$ cat src/rtl/pwm_dac_pkg.sv
// pwm_dac_pkg: shared types and constants for the PWM DAC
package pwm_dac_pkg;
  typedef enum logic [1:0] {IDLE, RUN, STOP} state_t;
  localparam int WIDTH_DEF = 8;
  localparam int UNDERRUN_W = 8;
  function automatic int period_max(int width);
    return (1 << width) - 2;
  endfunction
endpackage

$ cat src/rtl/pwm_prescaler.sv
// pwm_prescaler: tick every DIV clk cycles; clear holds the count at 0 and suppresses tick
module pwm_prescaler #(
  parameter int DIV = 1
) (
  input  logic clk,
  input  logic rst,
  input  logic clear,
  output logic tick
);
  localparam int CW = DIV > 1 ? $clog2(DIV) : 1;
  localparam logic [CW-1:0] LAST = CW'(DIV - 1);
  logic [CW-1:0] cnt_q, cnt_d;
  assign tick = !clear && (cnt_q == LAST);
  always_comb cnt_d = (clear || tick) ? '0 : cnt_q + 1'b1;
  always_ff @(posedge clk)
    if (rst) cnt_q <= '0;
    else cnt_q <= cnt_d;
endmodule

$ cat src/rtl/pwm_dac.sv
// pwm_dac: double-buffered PWM DAC turning valid/ready magnitude samples into a fixed-period PWM
// ports: clk, rst, enable, sample_in/sample_valid/sample_ready, pwm_out, period_start, underrun_cnt, busy
// PWM_DAC_SIGNED_IN_EN: sample_in is two's complement, stored as offset binary (MSB inverted)
module pwm_dac
  import pwm_dac_pkg::*;
#(
  parameter int WIDTH = WIDTH_DEF,
  parameter int DIV = 1
) (
  input  logic                  clk,
  input  logic                  rst,
  input  logic                  enable,
  input  logic [WIDTH-1:0]      sample_in,
  input  logic                  sample_valid,
  output logic                  sample_ready,
  output logic                  pwm_out,
  output logic                  period_start,
  output logic [UNDERRUN_W-1:0] underrun_cnt,
  output logic                  busy
);
  localparam logic [WIDTH-1:0] CNT_MAX = WIDTH'(period_max(WIDTH));
  state_t state_q, state_d;
  logic [WIDTH-1:0] cnt_q, cnt_d, duty_q, duty_d, shadow_q, shadow_d, sample_conv;
  logic shadow_full_q, shadow_full_d, pwm_q, pwm_d, period_start_q, period_start_d;
  logic [UNDERRUN_W-1:0] underrun_q, underrun_d;
  logic tick, boundary, accept, keep;
`ifdef PWM_DAC_SIGNED_IN_EN
  assign sample_conv = {~sample_in[WIDTH-1], sample_in[WIDTH-2:0]};
`else
  assign sample_conv = sample_in;
`endif
  assign accept = sample_valid && !shadow_full_q;
  assign boundary = tick && (cnt_q == CNT_MAX);
  // STOP with enable re-asserted behaves as RUN so the period carries on untouched
  assign keep = (state_q == RUN) || enable;
  pwm_prescaler #(.DIV(DIV)) u_presc (
    .clk  (clk),
    .rst  (rst),
    .clear(state_q == IDLE),
    .tick (tick)
  );
  always_comb begin
    state_d = state_q;
    cnt_d = (state_q == IDLE || boundary) ? '0 : tick ? cnt_q + 1'b1 : cnt_q;
    duty_d = duty_q;
    shadow_d = accept ? sample_conv : shadow_q;
    shadow_full_d = shadow_full_q || accept;
    pwm_d = (state_q != IDLE) && (cnt_q < duty_q);
    period_start_d = 1'b0;
    underrun_d = underrun_q;
    if (state_q == IDLE) begin
      if (enable && shadow_full_q) begin
        state_d = RUN;
        duty_d = shadow_q;
        shadow_full_d = 1'b0;
        period_start_d = 1'b1;
      end
    end else begin
      state_d = enable ? RUN : STOP;
      if (boundary && keep) begin
        period_start_d = 1'b1;
        // promotion uses the shadow flag from the start of the cycle; a same-cycle accept waits a period
        if (shadow_full_q) begin
          duty_d = shadow_q;
          shadow_full_d = 1'b0;
        end else
          underrun_d = (&underrun_q) ? underrun_q : underrun_q + 1'b1;
      end else if (boundary) begin
        state_d = IDLE;
        pwm_d = 1'b0;
      end
    end
  end
  always_ff @(posedge clk) begin
    if (rst) begin
      state_q <= IDLE;
      cnt_q <= '0;
      duty_q <= '0;
      shadow_q <= '0;
      shadow_full_q <= 1'b0;
      pwm_q <= 1'b0;
      period_start_q <= 1'b0;
      underrun_q <= '0;
    end else begin
      state_q <= state_d;
      cnt_q <= cnt_d;
      duty_q <= duty_d;
      shadow_q <= shadow_d;
      shadow_full_q <= shadow_full_d;
      pwm_q <= pwm_d;
      period_start_q <= period_start_d;
      underrun_q <= underrun_d;
    end
  end
  assign sample_ready = !shadow_full_q;
  assign pwm_out = pwm_q;
  assign period_start = period_start_q;
  assign underrun_cnt = underrun_q;
  assign busy = state_q != IDLE;
endmodule

$ cat config.mk
export PLATFORM = ihp-sg13g2
export DESIGN_NAME = pwm_dac
export DESIGN_NICKNAME = d
export VERILOG_FILES = /design/src/rtl/pwm_dac_pkg.sv /design/src/rtl/pwm_prescaler.sv /design/src/rtl/pwm_dac.sv
export SDC_FILE = /design/constraint.sdc
export NUM_CORES = 1
export LEC_CHECK = 0
export BUFFER_PORTS_ARGS = -buffer_cell sg13g2_buf_1
export CORE_MARGIN = 24
export CORE_UTILIZATION = 24
export DETAILED_ROUTE_END_ITERATION = 8
export PLACE_DENSITY = 0.5
export SETUP_SLACK_MARGIN = 0.4
export SKIP_LAST_GASP = 1
export SLEW_MARGIN = 40
export SYNTH_ARGS = -nofsm -noshare
export SYNTH_HDL_FRONTEND = slang
export SYNTH_SLANG_ARGS = --single-unit
$ cat constraint.sdc
create_clock -name clk -period 1.9 [get_ports clk]
set_input_delay 0.095 -clock clk [delete_from_list [all_inputs] [get_ports clk]]
set_output_delay 0.095 -clock clk [all_outputs]
set_load 0.05 [all_outputs]
$ cat ihp-sg13g2_excerpts/config.mk
# Excerpt of ihp-sg13g2/config.mk
# A value set with ?= is a default, which the design's own settings replace.
export DONT_USE_CELLS += \
sg13g2_lgcp_1 \
sg13g2_sighold \
sg13g2_slgcp_1 \
sg13g2_dfrbp_2
export CORE_MARGIN ?= 17.5
export PLACE_DENSITY ?= 0.65
export MIN_ROUTING_LAYER    ?= Metal2
export MAX_ROUTING_LAYER    ?= Metal5
$ cat ihp-sg13g2_excerpts/tech.lef
# Excerpt of ihp-sg13g2/lef/sg13g2_tech.lef
LAYER Metal2
  TYPE ROUTING ;
  DIRECTION VERTICAL ;
  PITCH 0.48 ;
  WIDTH 0.20 ;
END Metal2
LAYER Metal3
  TYPE ROUTING ;
  DIRECTION HORIZONTAL ;
  PITCH 0.42 ;
  WIDTH 0.20 ;
END Metal3
LAYER Metal4
  TYPE ROUTING ;
  DIRECTION VERTICAL ;
  PITCH 0.48 ;
  WIDTH 0.20 ;
END Metal4
LAYER Metal5
  TYPE ROUTING ;
  DIRECTION HORIZONTAL ;
  PITCH 0.42 ;
  WIDTH 0.20 ;
END Metal5
# Excerpt of ihp-sg13g2/lef/sg13g2_stdcell.lef
SITE CoreSite
  CLASS CORE ;
  SIZE 0.48 BY 3.78 ;
END CoreSite
$ cat ihp-sg13g2_excerpts/setRC.tcl
# Excerpt of ihp-sg13g2/setRC.tcl
# kohm/um and pF/um, for estimates until the routed wires are extracted.
set_layer_rc -layer Metal2 -resistance 2.53519E-03 -capacitance 1.69121E-04
set_layer_rc -layer Metal3 -resistance 1.54329E-03 -capacitance 1.82832E-04
set_layer_rc -layer Metal4 -resistance 6.31424E-04 -capacitance 1.66454E-04
set_layer_rc -layer Metal5 -resistance 6.84051E-04 -capacitance 8.57431E-05
set_wire_rc -signal -resistance 2.07259E-03 -capacitance 1.73072E-04
set_wire_rc -clock -resistance 2.48603E-03 -capacitance 1.44812E-04
$ cat ihp-sg13g2_excerpts/cells.lib
/* Parts of the Liberty data used for synthesis and timing (excerpt, values as in the source).
   Cells: for some kinds of gate, the type with the most total area after synthesis of the first
   run. It also covers part of the worst setup path after synthesis of the first run. Delay tables
   are given for some arcs of that path. Of an arc's conditions, only those that set its delay on
   the path are kept. Everything else is left out. */
/* ihp-sg13g2/lib/sg13g2_stdcell_typ_1p20V_25C.lib */
library (sg13g2_stdcell_typ_1p20V_25C) {
  delay_model : table_lookup;
  capacitive_load_unit (1,pf);
  leakage_power_unit : "1pW";
  time_unit : "1ns";
  voltage_unit : "1V";
  nom_temperature : 25;
  nom_voltage : 1.2;
  operating_conditions (sg13g2_stdcell_typ_1p20V_25C) {
    process : 1;
    temperature : 25;
    voltage : 1.2;
  }
  lu_table_template (TIMING_DELAY_7x7ds1) {
    variable_1 : input_net_transition;
    variable_2 : total_output_net_capacitance;
  }
  cell (sg13g2_a21oi_1) {
    area : 9.072;
    cell_leakage_power : 114.477;
    pin (Y) {
      direction : "output";
      function : "!((A1*A2)+B1)";
    }
    pin (A1) {
      direction : "input";
      capacitance : 0.00301392;
      rise_capacitance : 0.00298592;
      fall_capacitance : 0.00304192;
    }
    pin (A2) {
      direction : "input";
      capacitance : 0.00304949;
      rise_capacitance : 0.00309582;
      fall_capacitance : 0.00300316;
    }
    pin (B1) {
      direction : "input";
      capacitance : 0.00287829;
      rise_capacitance : 0.0029488;
      fall_capacitance : 0.00280779;
    }
  }
  cell (sg13g2_dfrbpq_1) {
    area : 48.9888;
    cell_leakage_power : 510.516;
    pin (Q) {
      direction : "output";
      function : "IQ";
      timing () {
        related_pin : "CLK";
        timing_sense : non_unate;
        timing_type : rising_edge;
        cell_rise (TIMING_DELAY_7x7ds1) {
          index_1 ("0.0186, 0.0966, 0.174, 0.3294, 0.6408, 1.263, 2.5074");
          index_2 ("0.001, 0.0234, 0.039, 0.0648, 0.108, 0.18, 0.3");
          values ( \
            "0.156312, 0.221556, 0.264872, 0.336742, 0.456284, 0.655461, 0.98727", \
            "0.193883, 0.259702, 0.303134, 0.374646, 0.494267, 0.693571, 1.02603", \
            "0.219552, 0.28525, 0.328671, 0.400172, 0.519756, 0.718981, 1.05283", \
            "0.258003, 0.323679, 0.367198, 0.438686, 0.558207, 0.75734, 1.0894", \
            "0.313349, 0.378983, 0.422406, 0.494019, 0.613563, 0.812697, 1.14462", \
            "0.389671, 0.455303, 0.498808, 0.570266, 0.689911, 0.889149, 1.22102", \
            "0.492522, 0.55849, 0.601935, 0.673454, 0.793027, 0.992345, 1.32417" \
          );
        }
      }
    }
    pin (CLK) {
      direction : "input";
      capacitance : 0.00276968;
      rise_capacitance : 0.00296935;
      fall_capacitance : 0.00253673;
    }
    pin (D) {
      direction : "input";
      capacitance : 0.00141962;
      rise_capacitance : 0.00140953;
      fall_capacitance : 0.00142972;
    }
    pin (RESET_B) {
      direction : "input";
      capacitance : 0.00508666;
      rise_capacitance : 0.00509659;
      fall_capacitance : 0.00507838;
    }
    ff (IQ,IQN) {
      clear : "RESET_B'";
      clocked_on : "CLK";
      next_state : "D";
    }
  }
  cell (sg13g2_mux2_1) {
    area : 18.144;
    pin (X) {
      direction : "output";
      function : "(!S*A0)+(S*A1)";
      timing () {
        related_pin : "S";
        timing_sense : negative_unate;
        timing_type : combinational;
        when : "(A0 * !A1)";
        cell_fall (TIMING_DELAY_7x7ds1) {
          index_1 ("0.0186, 0.0966, 0.174, 0.3294, 0.6408, 1.263, 2.5074");
          index_2 ("0.001, 0.0234, 0.039, 0.0648, 0.108, 0.18, 0.3");
          values ( \
            "0.138607, 0.204684, 0.240811, 0.299048, 0.395457, 0.555442, 0.821987", \
            "0.171992, 0.237997, 0.274246, 0.332492, 0.428918, 0.58914, 0.855724", \
            "0.193266, 0.259153, 0.295551, 0.353757, 0.450214, 0.610351, 0.876965", \
            "0.223782, 0.289763, 0.326061, 0.384371, 0.480781, 0.640974, 0.90745", \
            "0.268417, 0.334422, 0.370815, 0.429111, 0.525507, 0.685743, 0.952196", \
            "0.330238, 0.396961, 0.433315, 0.491585, 0.588106, 0.748273, 1.01484", \
            "0.412935, 0.481315, 0.517845, 0.576458, 0.672935, 0.833431, 1.0999" \
          );
        }
      }
    }
    pin (A0) {
      direction : "input";
      capacitance : 0.00278055;
      rise_capacitance : 0.00282301;
      fall_capacitance : 0.00273808;
    }
    pin (A1) {
      direction : "input";
      capacitance : 0.00288461;
      rise_capacitance : 0.0029269;
      fall_capacitance : 0.00284232;
    }
    pin (S) {
      direction : "input";
      capacitance : 0.00505031;
      rise_capacitance : 0.00509659;
      fall_capacitance : 0.00500403;
    }
  }
  cell (sg13g2_nand4_1) {
    area : 10.8864;
    cell_leakage_power : 91.5718;
    pin (Y) {
      direction : "output";
      function : "!(A*B*C*D)";
    }
    pin (A) {
      direction : "input";
      capacitance : 0.00287103;
      rise_capacitance : 0.00290247;
      fall_capacitance : 0.00283958;
    }
    pin (B) {
      direction : "input";
      capacitance : 0.00301034;
      rise_capacitance : 0.00310698;
      fall_capacitance : 0.00291369;
    }
    pin (C) {
      direction : "input";
      capacitance : 0.00302907;
      rise_capacitance : 0.00313842;
      fall_capacitance : 0.00291972;
    }
    pin (D) {
      direction : "input";
      capacitance : 0.00299934;
      rise_capacitance : 0.00312127;
      fall_capacitance : 0.00287742;
    }
  }
  cell (sg13g2_nor2b_1) {
    area : 9.072;
    cell_leakage_power : 130.258;
    pin (Y) {
      direction : "output";
      function : "!(A+!B_N)";
    }
    pin (A) {
      direction : "input";
      capacitance : 0.00292348;
      rise_capacitance : 0.00299738;
      fall_capacitance : 0.00284958;
    }
    pin (B_N) {
      direction : "input";
      capacitance : 0.00226593;
      rise_capacitance : 0.00229613;
      fall_capacitance : 0.00223574;
    }
  }
  cell (sg13g2_o21ai_1) {
    area : 9.072;
    cell_leakage_power : 126.64;
    pin (Y) {
      direction : "output";
      function : "!((A1+A2)*B1)";
    }
    pin (A1) {
      direction : "input";
      capacitance : 0.00337155;
      rise_capacitance : 0.00346418;
      fall_capacitance : 0.00327892;
    }
    pin (A2) {
      direction : "input";
      capacitance : 0.0033406;
      rise_capacitance : 0.00352754;
      fall_capacitance : 0.00315366;
    }
    pin (B1) {
      direction : "input";
      capacitance : 0.00320963;
      rise_capacitance : 0.00329962;
      fall_capacitance : 0.00311964;
    }
  }
}
== Word-level counts from Yosys, hierarchy flattened ==
Index checks and enable logic that the tools add are counted.

* Logic and storage cells: 60
* Register bits after elaboration: 38
* Output and inout bits: 12
* Bits of input ports: 12

* Add/subtract/negate cells: 3
* Bitwise operators: 4
* Reduce and logical (&&, ||, !) cells: 21
* Multiplexer cells: 19
* $lt $le $gt $ge: 1
* Equal/unequal tests: 3

{| class="wikitable"
|+ Operators by type and width
! kind !! number
|-
| $mux 8 || 4
|-
| $add 8x1->8 const B || 2
|-
| $mux 1 || 10
|-
| $mux 2 || 5
|-
| $eq 8x8->1 const B || 1
|-
| $lt 8x8->1 || 1
|-
| $reduce_and 8->1 || 1
|-
| $logic_and 1x1->1 || 6
|-
| $reduce_bool 2->1 || 3
|-
| $logic_or 1x1->1 || 4
|-
| $not 1->1 || 4
|-
| $reduce_and 4->1 || 1
|-
| $reduce_or 2->1 || 2
|-
| $reduce_and 3->1 || 1
|-
| $eq 2x1->1 const B || 1
|-
| $logic_not 1->1 || 2
|-
| $logic_not 2->1 || 1
|-
| $ne 2x2->1 const B || 1
|-
| $add 1x1->1 const B || 1
|}

== Logic depth before layout (Yosys ltp) ==
Gate-level depths: netlist of the first run.

* Depth after elaboration: 7
* Mapped depth: 7
* Depth with buffers taken out: 5

== Hierarchy ==
From an unflattened synthesis of the first run, not the netlist that was laid out.

* Cells, all modules: 200
* Area, all modules: 3416.4 um^2

{| class="wikitable"
|+ By module, submodules not included
! module !! instances !! seq. area each (um^2) !! area each (um^2) !! cells each
|-
| pwm_dac || 1 || 1812.6 || 3342.0 || 196
|-
| pwm_prescaler || 1 || 49.0 || 74.4 || 4
|}

== Worst setup path after synthesis of the first run ==
OpenSTA, ideal clock, no wires.

* Path kind: reg-to-reg
* From: reg cnt_q[5]
* To: reg underrun_q[3], in the netlist underrun_cnt[3]
* Library setup time: 0.122 ns
* Path slack: 0.703 ns
* Arrival: 1.075 ns
* Required time: 1.778 ns
* Stages on the path, launching flop included: 6
* Buffers on the path: 1
* Cell sequence: dfrbpq_1 -> nand4_1 -> or4_1 -> buf_4 -> nor4_2 -> mux2_1

* Longest elaborated chain between the ends: 4

{| class="wikitable"
|+ RTL lines
! element !! RTL line !! source
|-
| start, declared || pwm_dac.sv:23 || <nowiki>logic [WIDTH-1:0] cnt_q, cnt_d, duty_q, duty_d, shadow_q, shadow_d, sample_conv;</nowiki>
|-
| start signal, assigned || pwm_dac.sv:86 || <nowiki>cnt_q <= cnt_d;</nowiki>
|-
| $eq 8x8->1 || pwm_dac.sv:33 || <nowiki>assign boundary = tick && (cnt_q == CNT_MAX);</nowiki>
|-
| $logic_and 1x1->1 || pwm_dac.sv:33 ||
|-
| $logic_and 1x1->1 || pwm_dac.sv:60 || <nowiki>if (boundary && keep) begin</nowiki>
|-
| $reduce_and 4->1 (no source line) || -- ||
|-
| end signal, assigned || pwm_dac.sv:92 || <nowiki>underrun_q <= underrun_d;</nowiki>
|-
| end, declared || pwm_dac.sv:25 || <nowiki>logic [UNDERRUN_W-1:0] underrun_q, underrun_d;</nowiki>
|}

No other way between the ends.
A chain may end at the register's enable or synchronous reset.

== Worst setup path after layout of the first run ==
* From: reg cnt_q[4]
* To: reg underrun_q[3], in the netlist underrun_cnt[3]

Same word-level chain as after synthesis.

== Cells and area after synthesis of the first run, for the excerpt's cell types ==
{| class="wikitable"
|+ Instances and area
! cell !! number !! area of all instances (um^2)
|-
| dfrbpq_1 || 38 || 1861.6
|-
| nor2b_1 || 29 || 263.1
|-
| a21oi_1 || 24 || 217.7
|-
| nand4_1 || 18 || 196.0
|-
| o21ai_1 || 15 || 136.1
|-
| mux2_1 || 6 || 108.9
|-
| other types (25) || 137 || 1309.7
|-
| all cells || 267 || 4093.0
|}

== Cell delays on the worst setup path before layout of the first run ==
OpenSTA, ideal clock, no wires.

* Path kind: reg-to-reg
* Launch clock arrival: 0.0000 ns

{| class="wikitable"
|+ Arc by arc
! cell !! pins !! edge in and out !! slew at the input (ns) !! load capacitance (pF) !! arc delay (ns) !! output arrival (ns)
|-
| dfrbpq_1 || CLK->Q || rise->rise || 0.0000 || 0.0206 || 0.2042 || 0.2042
|-
| nand4_1 || C->Y || rise->fall || 0.0922 || 0.0140 || 0.2088 || 0.4130
|-
| or4_1 || B->X || fall->fall || 0.1889 || 0.0036 || 0.2406 || 0.6536
|-
| buf_4 || A->X || fall->fall || 0.0450 || 0.0407 || 0.1028 || 0.7564
|-
| nor4_2 || B->Y || fall->rise || 0.0459 || 0.0051 || 0.1399 || 0.8963
|-
| mux2_1 || S->X || rise->fall || 0.1181 || 0.0014 || 0.1792 || 1.0755
|}

* Arrival: 1.0755 ns
* Required time: 1.7780 ns
* Path slack: 0.7026 ns

==> flow_summary.json, run 1 <==
{
  "gp_congestion": 0.453,
  "rsz0062_at_grt": "no",
  "routed-via-count": 1940,
  "pre_cts_slack_ns": 0.457,
  "cts_hold_buf": 0,
  "tightest_slew_ns": 0.345,
  "cts_max_path_buffers": 2,
  "die_w_um": 179,
  "core_area_um2": 16300,
  "synth_area_leaders": "dfrbpq_1 (45%), nor2b_1 (6.4%), a21oi_1 (5.3%)",
  "metal3_usage": 0.0562,
  "status": "completed",
  "cp_slowest_cell": "or4_1",
  "max_slew_margin": 0.862,
  "cts_buffers": 9,
  "r2r_start": "cnt_q[4]",
  "syn_area_per_cell_um2": 15.3,
  "die_h_um": 179,
  "antenna_found_initial": 0,
  "synth_seq_cells": 38,
  "setup_ws_ns": 0.499,
  "ios": 24,
  "end_kind": "flop",
  "via_per_inst": 5.64,
  "wirelength_um": 7710,
  "synth_cell_types": 31,
  "min_path_type": "in -> reg",
  "critPathMaxStageDelay_ns": 0.32,
  "gr-total-overflow": 0,
  "synth.area.mux_share": 0.0266,
  "cts_tree": "done",
  "worstPathArrival_ns": 1.51,
  "clock-root-buffer": "buf_4",
  "synth_common_cells": "dfrbpq_1 (38), nor2b_1 (29), a21oi_1 (24)",
  "synthSimpleGateAreaFrac": 0.317,
  "synth_xor_area_frac": 0.0142,
  "portBuffers": 23,
  "fin_crit_sh": 0.737,
  "synth-seq-area-share": 0.455,
  "grt_max_degree": 9,
  "use_metal2": 0.0919,
  "htreeDepth": 3,
  "grt_use_total": 0.0360,
  "busiest_layer": "Metal2",
  "fin_skew_ns": 0.00720,
  "drive_above_1_share": 0.0610,
  "grt_util_metal4": 0,
  "dp_hpwl_um": 5900,
  "dr.pass1.iters": 4,
  "period_minus_slack_ns": 1.40,
  "hp-start": "sample_in[2]",
  "area_growth_syn_to_layout_pct": 15.0,
  "drv_cap": 0,
  "yosysMostFrequentCell": "dfrbpq_1",
  "synth_comb_area_leader": "simple AND/OR/NAND/NOR gates",
  "drv_fanout": 0,
  "cts.repair.resized": 0,
  "rows": 33,
  "drtIter0Drc": 98,
  "p_per_area_nw_per_um2": 350,
  "dp.cells": 331,
  "initial_core_util": 0.251,
  "drv_slew": 0,
  "synth-compound-area-share": 0.138,
  "clk_pin_slew_ns": 0.05,
  "num_antenna_cells": 0,
  "synth_top_area_frac": 0.455,
  "hold_violations": 0,
  "crit_chain": "nand4_1 > or4_1 > buf_2 > nor4_2 > mux2_1",
  "clock-sinks": 38,
  "setup_violations": 0,
  "syn-instance-count": 267,
  "peakVddDrop_v": 0.00374,
  "nets": 356,
  "startpoint": "cnt_q[4]",
  "fin_tns_setup_ns": 0,
  "routedWlPerCell_um": 22.4,
  "start_kind": "flop",
  "fmax_mhz": 714,
  "synth_largest_area_cell": "dfrbpq_1",
  "critPathMaxFanout": 7,
  "grt_pass1_vias": 2037,
  "grt_pass1_wl_um": 12700,
  "final_core_util": 0.289,
  "nWellTaps": 0,
  "critPathRequiredTime_ns": 2.01,
  "drc": 0,
  "synthesis.area_um2": 4090,
  "clk_latency_ns": 0.23,
  "crit_type": "reg -> reg",
  "ys_warn_count": 1,
  "dieArea_um2": 31900,
  "ant_nets": 0,
  "synth-main-ff-cell": "dfrbpq_1",
  "fin_cells": 344,
  "leakage_nw": 733,
  "total_power_w": 0.00165
}
stage by stage:
| step | hold slack [ns] | cell area (um^2) |
|---|---|---|
| 6_report | 0.0238 | 4710 |
| 5_1_grt | 0.00295 | 4710 |
| 3_5_place_dp | 0.265 | 4550 |
| 4_1_cts | 0.00534 | 4690 |
| 3_3_place_gp | 0.261 | 4550 |
| 2_1_floorplan | 0.156 | 4360 |
logic make-up after synthesis:
| kind of cell | count (synthesis) |
|---|---|
| AOI/OAI and AO/OA | 56 |
| xor gates and xnor gates | 4 |
| buffers and inverters | 26 |
| DFF | 38 |
| muxes | 6 |
| other | 2 |
| and+or+nand+nor | 135 |
cell type report:
type	instances	area, um^2
Inverter	10	54.4
Multi-Input combinational cell	201	2030
Clock inverter	2	10.9
Sequential cell	38	1860
Tie cell	39	283
Clock buffer	9	131
Timing Repair Buffer	45	337
Fill cell	1116	11600
path summary, 6_finish.rpt:
kind | endpoint | slack, ns | cells past startpoint
max | underrun_cnt[3] | 0.50 | 5
min | shadow_q[2] | 0.02 | 3
max reg2reg | underrun_cnt[3] | 0.50 | 5
min reg2reg | shadow_q[4] | 0.30 | 2
critical path, delay by kind of cell, from the launching register on:
kind | cells | cell delay, ns
and+or+nand+nor | 3 | 0.69
buffers and inverters | 1 | 0.17
muxes | 1 | 0.19
DFF | 1 | 0.24
cells in the final DEF, fill, tap and decap left out, types with 3 or more instances in the layout:
cell      Yosys  layout
buf_1        13      42
dfrbpq_1     38      38
tiehi         1      38
nor2b_1      29      29
a21oi_1      24      24
nand2_1      21      21
nand4_1      18      18
nor2_1       16      16
nand2b_1     16      16
o21ai_1      15      15
nand3_1      13      13
inv_1        10      12
buf_4         2      10
a22oi_1       8       8
mux2_1        6       6
nor4_2        5       5
a21o_1        4       4
a221oi_1      4       4
and2_1        3       3
nor3_1        3       3
nor4_1        3       3
xnor2_1       3       3
routing by layer:
| layer | vias to the layer above | wire length (um) |
|---|---|---|
| Metal5 | - | 0 |
| Metal4 | 0 | 40 |
| Metal3 | 11 | 3290 |
| Metal2 | 844 | 4380 |
| Metal1 | 1085 | - |
what timing repair did:
action	CTS	global route
hold endpoints to repair	0	0
endpoints found under the setup margin	0	14
setup buffers	0	2
state kept, by name, summed over array words and instances, names as in the netlist:
name           cells
underrun_cnt       8
shadow_full_q      1
state_q            2
pwm_out            1
period_start       1
shadow_q           8
duty_q             8
u_presc.cnt_q      1
cnt_q              8
power breakdown:
part           internal (W)  switching, W
combinational     0.0000573     0.0000871
clock              0.000177      0.000188
sequential          0.00112     0.0000153
No activity file was read; power rests on OpenSTA's default activity.
==> run 2: changes to the inputs <==
- clock period: 1.9 -> 1.3 ns (I/O delays scaled with it)
==> flow_summary.json, run 2 (synthesis gave the netlist of run 1 again) <==
{
  "total_power_w": 0.00249,
  "cp.buffers_inverters": 2,
  "routedWlPerCell_um": 21.8,
  "drv_cap": 0,
  "area_growth_syn_to_layout_pct": 27.2,
  "wirelength_um": 8260,
  "grt_max_degree": 9,
  "worstPathArrival_ns": 1.24,
  "clock-root-buffer": "buf_4",
  "ant_nets": 0,
  "gr-total-overflow": 0,
  "rows": 33,
  "drive_above_1_share": 0.164,
  "gp_congestion": 0.460,
  "drv_slew": 0,
  "fin_tns_setup_ns": 0,
  "critPathMaxStageDelay_ns": 0.21,
  "tightest_slew_ns": 0.232,
  "p_per_area_nw_per_um2": 479,
  "crit_type": "reg -> reg",
  "status": "completed",
  "cpLargestDelayFamily": "simple AND/OR/NAND/NOR gates",
  "cts_buffers": 9,
  "cts_tree": "done",
  "nets": 386,
  "portBuffers": 23,
  "critPathRequiredTime_ns": 1.41,
  "cts_max_path_buffers": 2,
  "via_per_inst": 5.54,
  "drv_fanout": 0,
  "antenna_found_initial": 0,
  "ios": 24,
  "num_antenna_cells": 0,
  "clock-sinks": 38,
  "critPathMaxFanout": 3,
  "leakage_nw": 709,
  "fin_skew_ns": 0.00971,
  "crit_chain": "nand4_1 > or4_1 > buf_2 > buf_8 > nor4_2 > mux2_1",
  "drtIter0Drc": 115,
  "grt_use_total": 0.0367,
  "fmax_mhz": 890,
  "end_kind": "flop",
  "die_h_um": 179,
  "routed-via-count": 2100,
  "dp_hpwl_um": 6150,
  "dieArea_um2": 31900,
  "dr.pass1.iters": 4,
  "min_path_type": "in -> reg",
  "period_minus_slack_ns": 1.12,
  "core_area_um2": 16300,
  "rsz0062_at_grt": "yes",
  "grt_pass1_vias": 2150,
  "die_w_um": 179,
  "drc": 0,
  "start_kind": "flop",
  "cp_slowest_cell": "or4_1",
  "clk_latency_ns": 0.23,
  "initial_core_util": 0.251,
  "max_slew_margin": 0.907,
  "hold_violations": 0,
  "mostFrequentLayoutCell": "buf_1",
  "peakVddDrop_v": 0.00592,
  "setup_violations": 0,
  "fin_crit_sh": 0.864,
  "grt_pass1_wl_um": 13300,
  "nWellTaps": 0,
  "clk_pin_slew_ns": 0.05,
  "final_cell_mix": "buf_1 (55), tiehi (38), nor2b_1 (28), dfrbpq_1 (28)",
  "htreeDepth": 3
}
==> run 2: cell types whose count changed in the layout (fill, tap and decap cells not counted), sizes merged <==
cell	change
buf	+28
dlygate4sd3	+7
==> run 2: what timing repair did <==
item / 4_1_cts / 5_1_grt
gates cloned: 0 / 0
pin swaps: 12 / 4
hold endpoints to repair: 7 / 0
hold buffers: 7 / 0
endpoints found under the setup margin: 30 / 38
setup buffers: 14 / 3
resized for setup: 18 / 12
==> run 2: worst reg2reg max path: stages, from the launching register on <==
cell and delay, ns:
dfrbpq_2 0.20, nand4_1 0.15, or4_1 0.21, buf_2 0.10, buf_8 0.08, nor4_2 0.09
mux2_1 0.18
==> run 2: area by class of cell <==
cell class,count,area [um^2]
Fill cell,1104,11100
Multi-Input combinational cell,201,2100
Sequential cell,38,1880
Timing Repair Buffer,75,709
Tie cell,39,283
Clock buffer,14,167
Inverter,10,58.1
Clock inverter,2,10.9
==> run 2: power by group <==
part           total (W)  switching [W]  internal [W]
registers        0.00167      0.0000260       0.00164
logic           0.000236       0.000132      0.000104
clock network   0.000592       0.000290      0.000302
total            0.00249       0.000448       0.00204
==> run 2: layer usage <==
metal / up-vias / wire length, um / GRT usage / part of all wire
Metal3: 51 / 3510 / 0.0571 / 0.42
Metal1: 1151 / - / - / -
Metal5: - / 0 / 0 / 0
Metal2: 898 / 4470 / 0.0938 / 0.54
Metal4: 0 / 275 / 0 / 0.033
==> run 2: path summary, 6_finish.rpt <==
path | startpoint | end | slack, ns | cells after the start
min reg2reg | shadow_q[3] | shadow_q[3] | 0.30 | 2
min | sample_in[7] | shadow_q[7] | 0.01 | 3
max | cnt_q[3] | underrun_cnt[1] | 0.18 | 6
max reg2reg | cnt_q[3] | underrun_cnt[1] | 0.18 | 6
==> run 2: through the flow <==
stage / utilization / instances / setup WS (ns) / cell area, um^2 / hold slack (ns)
after detailed placement: 0.285 / 339 / 0.106 / 4650 / 0.235
after global placement: 0.285 / 339 / 0.127 / 4650 / 0.231
after CTS: 0.315 / 376 / 0.186 / 5140 / 0.00529
after global routing: 0.320 / 379 / 0.125 / 5210 / 0.0120
final: 0.320 / 379 / 0.177 / 5210 / 0.0126
after floorplan: - / 304 / 0.224 / 4410 / 0.126
==> run 3: changes to the inputs <==
==> constraint.sdc (replaced) <==
create_clock -name clk -period 1.3 [get_ports clk]
set_input_delay 0.065 -clock clk [delete_from_list [all_inputs] [get_ports clk]]
set_output_delay 0.065 -clock clk [all_outputs]
set_load 0.1 [all_outputs]
==> flow_summary.json, run 3 (synthesis gave the netlist of run 1 again) <==
{
  "routed-via-count": 2071,
  "hold_violations": 0,
  "combPwrFrac": 0.103,
  "gp_congestion": 0.451,
  "core_area_um2": 16300,
  "total_power_w": 0.00252,
  "cts_buffers": 9,
  "grt_max_degree": 9,
  "grt_pass1_vias": 2150,
  "area_growth_syn_to_layout_pct": 28.2,
  "die_h_um": 179,
  "hold_ws_ns": 0.0323,
  "htreeDepth": 3,
  "cts_max_path_buffers": 2,
  "fmax_mhz": 881,
  "wl_metal2_um": 4770,
  "drv_slew": 0,
  "period_minus_slack_ns": 1.14,
  "dp_hpwl_um": 6160,
  "nets": 385,
  "drtIter0Drc": 101,
  "clockPowerShare": 0.237,
  "cp.buffers_inverters": 2,
  "setup_violations": 0,
  "rsz0062_at_grt": "yes",
  "grt_pass1_wl_um": 13600,
  "wl_metal4_um": 286,
  "ant_nets": 0,
  "die_w_um": 179,
  "fin_crit_sh": 0.874,
  "drc": 0,
  "fin_tns_setup_ns": 0,
  "start_kind": "flop",
  "rows": 33,
  "power.internal_w": 0.00205,
  "crit_type": "reg -> reg",
  "cpLargestDelayFamily": "simple AND/OR/NAND/NOR gates",
  "ios": 24,
  "gr-total-overflow": 0,
  "metal3WireLength_um": 3380,
  "worstPathArrival_ns": 1.25,
  "clk_latency_ns": 0.23,
  "min_path_type": "in -> reg",
  "clock-root-buffer": "buf_4",
  "swShare": 0.186,
  "critPathRequiredTime_ns": 1.41,
  "max_slew_margin": 0.831,
  "leakage_nw": 706,
  "dr.pass1.iters": 4,
  "end_kind": "flop",
  "portBuffers": 23,
  "fin_skew_ns": 0.00957,
  "crit_chain": "nand4_1 > buf_2 > or4_1 > buf_4 > nor3_2 > mux2_1",
  "p_sw_w": 0.000468,
  "drv_cap": 0,
  "routedWlPerCell_um": 22.3,
  "dieArea_um2": 31900,
  "via_per_inst": 5.48,
  "tightest_slew_ns": 0.423,
  "nWellTaps": 0,
  "drv_fanout": 0,
  "initial_core_util": 0.251,
  "cp_slowest_cell": "or4_1",
  "status": "completed",
  "p_seq_frac": 0.660,
  "num_antenna_cells": 0,
  "clk_pin_slew_ns": 0.05,
  "cts_tree": "done",
  "drive_above_1_share": 0.188,
  "clock-sinks": 38,
  "p_per_area_nw_per_um2": 481,
  "grt_use_total": 0.0377,
  "wirelength_um": 8440,
  "antenna_found_initial": 0,
  "peakVddDrop_v": 0.00532,
  "mostFrequentLayoutCell": "buf_1",
  "critPathMaxFanout": 6,
  "critPathMaxStageDelay_ns": 0.20,
  "final_cell_mix": "buf_1 (47), tiehi (38), nor2b_1 (28), dfrbpq_1 (24)"
}
==> run 3: timing repair <==
action / in CTS / in global routing
setup endpoints to repair: 32 / 44
hold endpoints to repair: 8 / 0
gates resized for setup: 14 / 18
pin swaps: 24 / 13
hold buffers: 8 / 0
setup buffers: 13 / 2
==> run 3: worst paths after layout <==
kind	start	end	slack [ns]	cells after the start
setup / recovery	cnt_q[6]	underrun_cnt[5]	0.16	6
setup reg to reg	cnt_q[6]	underrun_cnt[5]	0.16	6
hold reg to reg	shadow_q[7]	shadow_q[7]	0.30	2
hold / removal	sample_valid	shadow_full_q	0.03	3
==> run 3: final cells by class <==
| type | instances | area (um^2) |
|---|---|---|
| fill | 1112 | 11000 |
| multi-input combinational | 201 | 2090 |
| sequential | 38 | 1890 |
| timing repair buffer | 74 | 742 |
| tie | 39 | 283 |
| clock buffer | 14 | 167 |
| inverter | 10 | 67.1 |
| clock inverter | 2 | 10.9 |
==> run 3: power groups by stage <==
stage	Clock, W	Combinational, W	Sequential, W
detailed placement	0	0.000228	0.00169
global placement	0	0.000226	0.00168
finish	0.000598	0.000261	0.00166
CTS	0.000633	0.000252	0.00166
global route	0.000686	0.000289	0.00167
floorplan	0	0.000168	0.00168
==> run 3: tightest hold or removal path, cell delays in order <==
cell and delay, ns:
buf_1 0.06, nand2_1 0.05, o21ai_1 0.05
==> run 3: layer usage <==
metal / track usage / part of all wire
Metal3: 0.0564 / 0.40
Metal2: 0.0992 / 0.57
Metal4: 0 / 0.034
Metal5: 0 / 0
==> run 3: through the flow <==
stage	util	instances	worst slack (ns)	area [um^2]
6_report	0.322	378	0.164	5250
3_3_place_gp	0.287	339	0.0868	4670
2_1_floorplan	-	304	0.221	4440
3_5_place_dp	0.287	339	0.0851	4670
5_1_grt	0.322	378	0.0996	5250
4_1_cts	0.317	376	0.129	5160
